[src/rtl/mealy_11011_pkg.sv]
// Shared types and constants for the 1-1-0-1-1 overlapping Mealy sequence detector.
package mealy_11011_pkg;

    typedef enum logic [2:0] {
        S0 = 3'd0,
        S1 = 3'd1,
        S2 = 3'd2,
        S3 = 3'd3,
        S4 = 3'd4
    } state_t;

    localparam logic [4:0]  SEQ     = 5'b11011;
    localparam int unsigned SEQ_LEN = 5;

endpackage

[src/rtl/match_counter.sv]
// Wrapping match counter; cleared asynchronously, counts cycles where inc_i is high.
module match_counter #(
    parameter int unsigned CNT_W = 8
) (
    input  logic             clk_i,
    input  logic             rst_i,
    input  logic             inc_i,
    output logic [CNT_W-1:0] count_o
);

    logic [CNT_W-1:0] count_q;
    logic [CNT_W-1:0] count_d;

    // Natural modulo-2^CNT_W wrap from the fixed-width add.
    always_comb begin
        count_d = count_q;
        if (inc_i) begin
            count_d = count_q + {{(CNT_W-1){1'b0}}, 1'b1};
        end
    end

    always_ff @(posedge clk_i or posedge rst_i) begin
        if (rst_i) begin
            count_q <= '0;
        end else begin
            count_q <= count_d;
        end
    end

    assign count_o = count_q;

endmodule

[src/rtl/mealy_11011_overlap.sv]
// Overlapping Mealy detector for serial pattern 1-1-0-1-1; d is combinational from state and n.
// Optional feature: define MATCH_COUNT_EN to add the CNT_W-bit match_count output.
module mealy_11011_overlap
    import mealy_11011_pkg::*;
#(
    parameter int unsigned CNT_W = 8
) (
    input  logic             clk,
    input  logic             rst,
    input  logic             n,
`ifdef MATCH_COUNT_EN
    output logic [CNT_W-1:0] match_count,
`endif
    output logic             d
);

    state_t state_q;
    state_t state_d;
    logic   n_bit;

    // Unknown serial input is treated as 0 for both transitions and output.
    always_comb begin
        n_bit = 1'b0;
        if (n) begin
            n_bit = 1'b1;
        end
    end

    always_comb begin
        state_d = S0;
        d       = 1'b0;
        case (state_q)
            S0: state_d = n_bit ? S1 : S0;
            S1: state_d = n_bit ? S2 : S0;
            S2: state_d = n_bit ? S2 : S3;
            S3: state_d = n_bit ? S4 : S0;
            S4: begin
                // A match leaves the trailing "11" as progress for the next pattern.
                state_d = n_bit ? S2 : S0;
                d       = n_bit;
            end
            default: state_d = S0;
        endcase
    end

    always_ff @(posedge clk or posedge rst) begin
        if (rst) begin
            state_q <= S0;
        end else begin
            state_q <= state_d;
        end
    end

`ifdef MATCH_COUNT_EN
    match_counter #(
        .CNT_W (CNT_W)
    ) u_match_counter (
        .clk_i   (clk),
        .rst_i   (rst),
        .inc_i   (d),
        .count_o (match_count)
    );
`endif

    cnt_w_legal_a: assert property (@(posedge clk) CNT_W >= 1);

endmodule

[config.mk]
export PLATFORM = asap7
export DESIGN_NAME = mealy_11011_overlap
export DESIGN_NICKNAME = d
export VERILOG_FILES = /design/src/rtl/mealy_11011_pkg.sv /design/src/rtl/match_counter.sv /design/src/rtl/mealy_11011_overlap.sv
export SDC_FILE = /design/constraint.sdc
export NUM_CORES = 1
export LEC_CHECK = 0
export BUFFER_PORTS_ARGS = -buffer_cell BUFx4_ASAP7_75t_R
export CELL_PAD_IN_SITES_DETAIL_PLACEMENT = 0
export CELL_PAD_IN_SITES_GLOBAL_PLACEMENT = 2
export CORE_AREA = 1.2 1.2 5.3 5.5
export CORNER = TC
export CTS_BUF_LIST = BUFx8_ASAP7_75t_R
export CTS_CLUSTER_SIZE = 10
export DETAILED_ROUTE_END_ITERATION = 12
export DIE_AREA = 0 0 6.5 6.7
export PLACE_DENSITY_LB_ADDON = 0.15
export SKIP_CTS_REPAIR_TIMING = 1
export SYNTH_ARGS = -nofsm -noshare
export SYNTH_HDL_FRONTEND = slang
export SYNTH_SLANG_ARGS = --single-unit
export TNS_END_PERCENT = 1
[constraint.sdc]
# times in ps, capacitances in fF
create_clock -name clk -period 235 [get_ports clk]
set_input_delay 11.75 -clock clk [delete_from_list [all_inputs] [get_ports clk]]
set_output_delay 11.75 -clock clk [all_outputs]
set_load 5 [all_outputs]
=== After elaboration in Yosys (flattened, before gate mapping) ===
Index checks and enable logic that the tools add are counted.

* Mux-type cells: 7
* Equality and inequality tests: 4
* Reduce and logical (&&, ||, !) cells: 2

{| class="wikitable"
|+ Operators by type and width
! kind !! number
|-
| one-hot mux 3 bit (4 select lines) || 1
|-
| equality test 3 x 2 -> 1 bit, second input constant || 2
|-
| 2-to-1 mux 1 bit || 4
|-
| equality test 3 x 1 -> 1 bit, second input constant || 1
|-
| equality test 3 bit, second input constant || 1
|-
| logical NOT 3 bit || 1
|-
| 2-to-1 mux 3 bit || 1
|-
| 2-to-1 mux 2 bit || 1
|-
| OR reduction 2 bit || 1
|}

* Flip-flop bits (word level): 3
* Output and inout bits: 1
* Bits of input ports: 3

=== Depth between registers and ports, before layout ===
Gate-level depths: netlist of run 1.

* Depth after elaboration: 3
* Depth in mapped cells: 2
* Gate-level depth less buffers: 2

=== Worst setup path before layout of run 1 ===
Ideal clock, no wire load.

* Path type: flip-flop to output port
* Start point: reg state_q[2]
* End point: out d
* Arrival: 129.7 ps
* Buffers on the path: 0
* Slack: 93.6 ps
* Cell stages (with the launch flop): 3
* Data required time: 223.2 ps
* Cell sequence: DFFASRHQNx1 > INVx1 > AND4x2

* Word-level cells in the longest chain between the ends: 2

{| class="wikitable"
|+ Ends and longest elaborated chain
! item !! RTL line !! source
|-
| from (decl) || mealy_11011_overlap.sv:17 || <nowiki>state_t state_q;</nowiki>
|-
| from (signal assigned) || mealy_11011_overlap.sv:50 || <nowiki>state_q <= state_d;</nowiki>
|-
| equality test 3 bit || mealy_11011_overlap.sv:32 || <nowiki>case (state_q)</nowiki>
|-
| 2-to-1 mux 1 bit || mealy_11011_overlap.sv:32 ||
|-
| to (decl) || mealy_11011_overlap.sv:14 || <nowiki>output logic d</nowiki>
|}

No other way between the ends.

=== Final worst setup path of run 1 ===
Same ends and word-level chain as after synthesis.

==> results of run 1 <==
worst paths after layout:
| path | depth (start not counted) | start | end | slack (ps) |
|---|---|---|---|---|
| hold reg to reg | 2 | state_q[1] | state_q[2] | 82 |
| min in group asynchronous | 4 | rst | state_q[2] | 14 |
| max in group asynchronous | 4 | rst | state_q[0] | 208 |
| setup reg to reg | 2 | state_q[2] | state_q[1] | 94 |
| setup / recovery | 3 | state_q[2] | d | 30 |
| hold / removal | 2 | n | state_q[2] | 0.2 |
metal layers:
metal	global-route usage [%]	share of wire, %	up-vias
M7	0	0	-
M4	0.8729	10	5
M1	-	-	66
M3	1.905	36	7
M6	0	0	0
M2	1.542	36	84
M5	2.778	15	0
area by class of cell:
class	count	area (um2)	area share, %
sequential	3	1.137	26.80
multi-input combinational	8	0.9040	21.31
tap	30	0.8748	20.62
clock buffer	3	0.5249	12.37
timing repair buffer	5	0.4520	10.65
inverter	4	0.1750	4.124
tie	3	0.1312	3.093
clock inverter	1	0.04374	1.031
cell families after synthesis:
logic type      Yosys count  share of synthesized area (%)
flops                     3                          50.32
buf+inv                   4                          7.742
xor+xnor                  1                          7.742
compound gates            2                          10.97
other cells               1                          1.935
simple gates              5                          21.29
per-stage QoR:
stage,total power [W],instance area (um2)
after floorplan,0.00004715,2.347
after global placement,0.00005119,3.528
after detailed placement,0.00005129,3.528
after CTS,0.0001045,4.097
after global routing,0.0001078,4.243
final,0.0001037,4.243
power groups by stage:
stage	registers, W	logic (W)	clock network (W)
after floorplan	0.0000271	0.0000201	0
after global placement	0.0000286	0.0000226	0
after detailed placement	0.0000286	0.0000227	0
after CTS	0.0000284	0.0000227	0.0000534
after global routing	0.0000288	0.0000245	0.0000545
final	0.0000279	0.0000232	0.0000526
worst max-delay path: cells and delay by family (launching register included):
kind	cells	cell delay [ps]
buf+inv	2	45
flops	1	72
simple gates	1	35
layout by cell type, fill, tap and decap left out, drive strengths merged:
cell / n
AND2: 2
AO22: 1
XOR2: 1
OA21: 1
INV: 5
NOR2: 1
AND4: 2
DFFASRHQN: 3
BUF: 8
TIEHI: 3
==> flow_summary_export.csv, run 1 <==
group,metric,value,unit
global_routing,grt_use_total,1.350,%
timing,rsz0062_at_grt,"no",
yosys,synth.distinct_cells,10,
floorplan,rows,15,
clocking,clk_pin_slew_worst_paths,9,ps
layout,final_util,25.87,%
yosys,synthCells,16,
yosys,ys.flop_type,"DFFASRHQNx1",
floorplan,coreArea,16.40,um2
setup_path,worstPathCellList,"INVx1 > AND4x2 > BUFx4",
clocking,clock_path_buffers,2,
layout,antenna_cells,0,
routing,drc,0,
placement,io_buffers,3,
timing,hold_viol,0,
layout,reg.largest.list,"state_q x3",
routing,wl_m2,14,um
placement,hpwl,31.90,um
yosys,yosysSeqAreaShare,50.32,%
yosys,yosys-top-cells-count,"INVx1, DFFASRHQNx1, AND2x2",
layout,area_delta_synth_final,87.73,%
yosys,ys_warn_count,1,
setup_path,criticalPathCategory,"reg2out",
timing,fin_hold_ws,0.2397,ps
routing,wl_per_cell,0.6842,um
placement,dpl_worst_slack,72.15,ps
global_routing,overflow,0,
clocking,cts_tree,"built",
pwr,power_frac_comb,22.4,%
routing,wl_m3,14,um
yosys,synth.largest_area_cell,"DFFASRHQNx1",
setup_path,worstPathRequired,223,ps
pwr,seq_power_share,26.9,%
routing,drt-total-wl,39,um
layout,drive_above_1_share,48.15,%
routing,drt_iter0_markers,1,
yosys,syn_area_per_cell,0.1413,um2
timing,slew_headroom,84.88,%
timing,fin_tns_setup,0,ps
setup_path,slowest_stage,"DFFASRHQNx1",
clocking,clock_sinks,3,
floorplan,dieArea,43.55,um2
layout,largest_reg_flops,3,
routing,routed_via_density,2.842,
timing,period_share,87.40,%
setup_path,cp_max_fo,4,
setup_path,critPathLaunchType,"flop",
floorplan,fp.dieH,6.700,um
global_routing,grt_max_degree,5,
min_path,hold_class,"in2reg",
job,cap_viol_max_count,0,
setup_path,cpPeakStageDelay,72,ps
setup_path,end_kind,"primary output",
routing,dr.pass1.iters,3,
timing,setup_viol,0,
timing,finClkSkew,0.4596,ps
global_routing,grt_first_pass_wirelength,56,um
routing,via_count,162,
pwr,p_sw_share,23.93,%
placement,place.gp.congestion,0.4460,
pwr,netSwitchingPower,0.00002482,W
yosys,yosysMostFrequentCell,"INVx1",
routing,ant_nets,0,
global_routing,grt_pass1_vias,172,
layout,nNetsFinal,31,
clocking,cts_buffers,3,
pwr,power_leakage,2.717,nW
run_status,run_status,"completed",
floorplan,io_pins,4,
pwr,p_per_area,24440,nW/um2
clocking,htree_levels,1,
yosys,synthArstFlopShare,100.0,%
yosys,netlist_top_cells_area,"DFFASRHQNx1, AND2x2, INVx1",
timing,post-route-min-period,205.4,ps
yosys,synth-seq-cells,3,
layout,fillers,88,
routing,dr_wl_m4,4,um
yosys,netlist_area,2.260,um2
timing,slew_violations,0,
yosys,synth.top_cell.area_share,50.32,%
timing,tightest_slew,48.40,ps
pwr,p_clk_share,50.7,%
pwr,ir_drop,4.559,mV
clocking,cts_root_buffer,"BUFx8",
timing,fmax,4.869,GHz
pwr,p_int,0.00007889,W
layout,regMostFlops,"state_q",
placement,dpl.cell_count,51,
clocking,clkLatencyLatePin,40,ps
setup_path,arrival,194,ps
layout,fin_cells,57,
floorplan,initial_core_util,13.78,%
floorplan,die_w,6.500,um
timing,setup_slack,29.61,ps
Note: power is estimated with default switching activity, not from simulation.
==> run 2, diff against run 1 <==
- PLACE_DENSITY_LB_ADDON: 0.15 -> 0.1
==> run 2 against run 1 <==
Net effect:
- sequential cell count stayed put
- highest routed layer unchanged
- clock power barely moved
- largest power group unchanged
- cell count unchanged
- clock skew hardly changed
- critical endpoint unchanged
- power grew 0.27%
==> flow_summary_export.csv, run 2 (same netlist as run 1, synthesis figures left out) <==
group,metric,value,unit
floorplan,coreArea,16.40,um2
floorplan,fp.dieH,6.700,um
global_routing,grt_use_total,1.504,%
floorplan,io_pins,4,
placement,hpwl,34.20,um
clocking,clk_pin_slew_worst_paths,9,ps
timing,slew_headroom,84.27,%
setup_path,end_kind,"primary output",
layout,area_delta_synth_final,87.73,%
setup_path,cpPeakStageDelay,72,ps
timing,fin_tns_setup,0,ps
layout,fillers,95,
setup_path,critPathLaunchType,"flop",
clocking,cts_root_buffer,"BUFx8",
job,cap_viol_max_count,0,
floorplan,rows,15,
run_status,run_status,"completed",
routing,ant_nets,0,
placement,io_buffers,3,
timing,post-route-min-period,205.8,ps
layout,nNetsFinal,31,
routing,drt_iter0_markers,2,
layout,antenna_cells,0,
layout,final_util,25.87,%
routing,dr.pass1.iters,2,
setup_path,worstPathRequired,223,ps
timing,finClkSkew,0.4702,ps
floorplan,dieArea,43.55,um2
timing,period_share,87.57,%
timing,setup_viol,0,
clocking,clkLatencyLatePin,40,ps
routing,routed_via_density,3.000,
layout,regMostFlops,"state_q",
routing,drc,0,
timing,setup_slack,29.21,ps
clocking,clock_sinks,3,
setup_path,criticalPathCategory,"reg2out",
timing,tightest_slew,50.33,ps
global_routing,grt_pass1_vias,183,
pwr,ir_drop,3.820,mV
timing,slew_violations,0,
layout,final_cell_mix,"INVx1, BUFx8, BUFx4, DFFASRHQNx1, TIEHIx1",
clocking,clock_path_buffers,2,
global_routing,grt_first_pass_wirelength,68,um
floorplan,initial_core_util,13.78,%
layout,drive_above_1_share,48.15,%
clocking,htree_levels,1,
timing,hold_viol,0,
placement,dpl_worst_slack,72.24,ps
setup_path,slowest_stage,"DFFASRHQNx1",
clocking,cts_tree,"built",
global_routing,overflow,0,
timing,rsz0062_at_grt,"no",
timing,fmax,4.859,GHz
layout,reg.largest.list,"state_q x3",
setup_path,worstPathCellList,"INVx1 > AND4x2 > BUFx4",
layout,largest_reg_flops,3,
placement,place.gp.congestion,0.4457,
routing,wl_per_cell,0.7018,um
global_routing,grt_max_degree,5,
routing,via_count,171,
setup_path,cp_max_fo,4,
min_path,hold_class,"in2reg",
pwr,power_leakage,2.717,nW
floorplan,die_w,6.500,um
routing,drt-total-wl,40,um
pwr,p_per_area,24510,nW/um2
clocking,cts_buffers,3,
layout,final_common_cell,"INVx1",
setup_path,arrival,194,ps
[run 2: cell type report]
class	count	area, um2	area share [%]
Tap cell	30	0.8748	20.62
Inverter	4	0.1750	4.124
Timing Repair Buffer	5	0.4520	10.65
Sequential cell	3	1.137	26.80
Clock buffer	3	0.5249	12.37
Tie cell	3	0.1312	3.093
Multi-Input combinational cell	8	0.9040	21.31
Clock inverter	1	0.04374	1.031
[run 2: worst max-delay path: cells and delay by family (launching register included)]
kind,cells,cell delay (ps)
flops,1,72
buf+inv,2,45
simple gates,1,35
[run 2: worst paths after layout]
path	start	end	slack (ps)	cells past startpoint
worst min-delay path	n	state_q[2]	0.2	2
min in group asynchronous	rst	state_q[2]	14	4
max in group asynchronous	rst	state_q[1]	207	4
worst max-delay path	state_q[2]	d	29	3
worst max register to register	state_q[0]	state_q[1]	94	2
worst min register to register	state_q[2]	state_q[2]	82	1
[run 2: stage by stage]
step / hold slack [ps] / cells / total power, W / area, um2
after floorplan: -2.714 / 18 / 0.00004715 / 2.347
after global placement: 22.95 / 51 / 0.00005136 / 3.528
after detailed placement: 22.83 / 51 / 0.00005136 / 3.528
after CTS: -19.99 / 55 / 0.0001042 / 4.097
after global routing: 1.816 / 57 / 0.0001081 / 4.243
final: 0.2497 / 57 / 0.0001040 / 4.243
[run 2: metal layers]
metal / vias to the layer above / wire length, um / track usage, % / share of wire (%)
M3: 7 / 18 / 2.210 / 45
M6: 0 / 0 / 0 / 0
M2: 93 / 13 / 2.140 / 33
M4: 5 / 4 / 0.9699 / 10
M1: 66 / - / - / -
M5: 0 / 4 / 2.469 / 10
M7: - / 0 / 0 / 0
[run 2: power by group]
part	leakage, nW	switching [W]	internal, W
sequential	0.474	0.00000780	0.0000206
combinational	1.50	0.00000839	0.0000147
clock	0.742	0.00000889	0.0000436
==> run 3, diff against run 2 <==
--- a/config.mk
+++ b/config.mk
@@ -10,3 +10,3 @@
 export CELL_PAD_IN_SITES_GLOBAL_PLACEMENT = 2
-export CORE_AREA = 1.2 1.2 5.3 5.5
+export CORE_AREA = 1.5 1.5 5.6 5.8
 export CORNER = TC
@@ -15,3 +15,3 @@
 export DETAILED_ROUTE_END_ITERATION = 12
-export DIE_AREA = 0 0 6.5 6.7
+export DIE_AREA = 0 0 7.1 7.3
 export PLACE_DENSITY_LB_ADDON = 0.1
==> constraint.sdc (replaced) <==
# times in ps, capacitances in fF
create_clock -name clk -period 235 [get_ports clk]
set_input_delay 23.5 -clock clk [delete_from_list [all_inputs] [get_ports clk]]
set_output_delay 23.5 -clock clk [all_outputs]
set_load 5 [all_outputs]
==> run 3 against run 2 <==
Net effect:
- cell count decreased by 1.8%
- power is 0.20% lower
- wire length rose by 5.0%
- first-iteration DRC count down 100%
- non-clock buffer count down 1
- clock skew shrank 0.067 ps
- utilization down 0.44 points
- count of clock-buffer cells in the layout did not move
- combinational power barely moved
- register-to-register slack barely moved
- global-route usage is 0.32 points lower
- sequential power about the same
==> flow_summary_export.csv, run 3 (same netlist as run 1, synthesis figures left out) <==
group,metric,value,unit
timing,rsz0062_at_grt,"no",
routing,dr.pass1.iters,1,
clocking,cts_root_buffer,"BUFx8",
global_routing,grt_first_pass_wirelength,64,um
clocking,clock_sinks,3,
setup_path,critPathLaunchType,"flop",
global_routing,grt_pass1_vias,156,
placement,placed_cell_area,3.528,um2
clocking,htree_levels,1,
floorplan,fp.dieH,7.300,um
clocking,cts_buffers,3,
pwr,ir_drop,4.020,mV
layout,largest_reg_flops,3,
layout,postLayoutCellArea,4.170,um2
setup_path,slowest_stage,"DFFASRHQNx1",
floorplan,io_pins,4,
setup_path,worstRegToRegCells,2,
layout,nNetsFinal,30,
floorplan,die_w,7.100,um
timing,slew_headroom,84.57,%
setup_path,crit_buf_inv,2,
layout,final_common_cell,"INVx1",
pwr,netSwitchingPower,0.00002509,W
pwr,p_sw_share,24.18,%
clocking,cts_tree,"built",
placement,io_buffers,3,
setup_path,worstPathCellList,"INVx1 > AND4x2 > BUFx4",
setup_path,cp.depth,3,
placement,hpwl,34.70,um
global_routing,grt_use_total,1.189,%
layout,antenna_cells,0,
floorplan,coreArea,16.40,um2
timing,period_share,92.69,%
setup_path,cp_max_fo,4,
job,cap_viol_max_count,0,
setup_path,crit_family,"flip-flops",
global_routing,overflow,0,
routing,via_count,164,
routing,ant_nets,0,
clocking,clk_pin_slew_worst_paths,9,ps
setup_path,worstPathRequired,212,ps
routing,routed_via_density,2.929,
floorplan,dieArea,51.83,um2
setup_path,cpPeakStageDelay,72,ps
floorplan,initial_core_util,13.78,%
setup_path,criticalPathCategory,"reg2out",
routing,drc,0,
clocking,clkLatencyLatePin,40,ps
pwr,power_frac_comb,22.1,%
min_path,hold_class,"in2async",
layout,drive_above_1_share,46.15,%
setup_path,arrival,194,ps
setup_path,end_kind,"primary output",
layout,regMostFlops,"state_q",
timing,slew_violations,0,
pwr,p_clk_share,50.6,%
routing,drt_iter0_markers,0,
timing,setup_viol,0,
run_status,run_status,"completed",
routing,wl_per_cell,0.7500,um
timing,post-route-min-period,217.8,ps
timing,fin_tns_setup,0,ps
timing,fmax,4.591,GHz
routing,drt-total-wl,42,um
clocking,clock_path_buffers,2,
timing,hold_viol,0,
pwr,p_int,0.00007869,W
global_routing,grt_max_degree,5,
placement,place.gp.congestion,0.4695,
pwr,seq_power_share,27.2,%
timing,finClkSkew,0.4037,ps
floorplan,rows,15,
pwr,power_leakage,2.649,nW
layout,area_delta_synth_final,84.51,%
pwr,p_per_area,24890,nW/um2
layout,final_cell_mix,"INVx1, BUFx8, BUFx4, DFFASRHQNx1, TIEHIx1",
layout,reg.largest.list,"state_q x3",
timing,tightest_slew,49.37,ps
==> run 3: changes by cell type in the layout (fill, tap and decap cells not counted), sizes merged <==
cell,before,now
BUF,8,7
==> run 3: final timing paths <==
path | from | end | slack [ps]
worst max-delay path | state_q[2] | d | 17
worst min-delay path | rst | state_q[2] | 9
worst max register to register | state_q[2] | state_q[1] | 94
worst min register to register | state_q[2] | state_q[2] | 83
max in group asynchronous | rst | state_q[1] | 213
min in group clk | n | state_q[2] | 12
==> run 3: layout make-up <==
type	instances	area [um2]
tie	3	0.1312
fill	86	12.23
tap	30	0.8748
timing repair buffer	4	0.3791
clock buffer	3	0.5249
clock inverter	1	0.04374
inverter	4	0.1750
sequential	3	1.137
multi-input combinational	8	0.9040
==> run 3: per-stage QoR <==
step,hold slack (ps),util (%),total power (W),instances,setup slack (ps)
after floorplan,9.036,-,0.00004715,18,81.83
after CTS,-8.346,24.98,0.0001045,55,16.37
after detailed placement,34.60,21.51,0.00005145,51,59.75
final,8.526,25.42,0.0001038,56,17.19
after global placement,34.70,21.51,0.00005139,51,60.14
after global routing,11.24,25.42,0.0001063,56,14.03
==> run 3: layer usage <==
| metal | routed length [um] | global-route usage, % |
|---|---|---|
| M6 | 0 | 0 |
| M2 | 14 | 1.682 |
| M4 | 3 | 0.5677 |
| M3 | 20 | 1.702 |
| M5 | 4 | 2.205 |
| M7 | 0 | 0 |
==> run 3: power groups by stage <==
stage	logic (W)	clock network, W	registers (W)
5_1_grt	0.0000241	0.0000534	0.0000288
4_1_cts	0.0000229	0.0000533	0.0000283
3_3_place_gp	0.0000228	0	0.0000286
2_1_floorplan	0.0000201	0	0.0000271
6_report	0.0000230	0.0000526	0.0000283
3_5_place_dp	0.0000229	0	0.0000286
==> run 3: worst min-delay path, stage by stage <==
cell   delay (ps)
BUFx2          15
BUFx4          24
INVx1          14
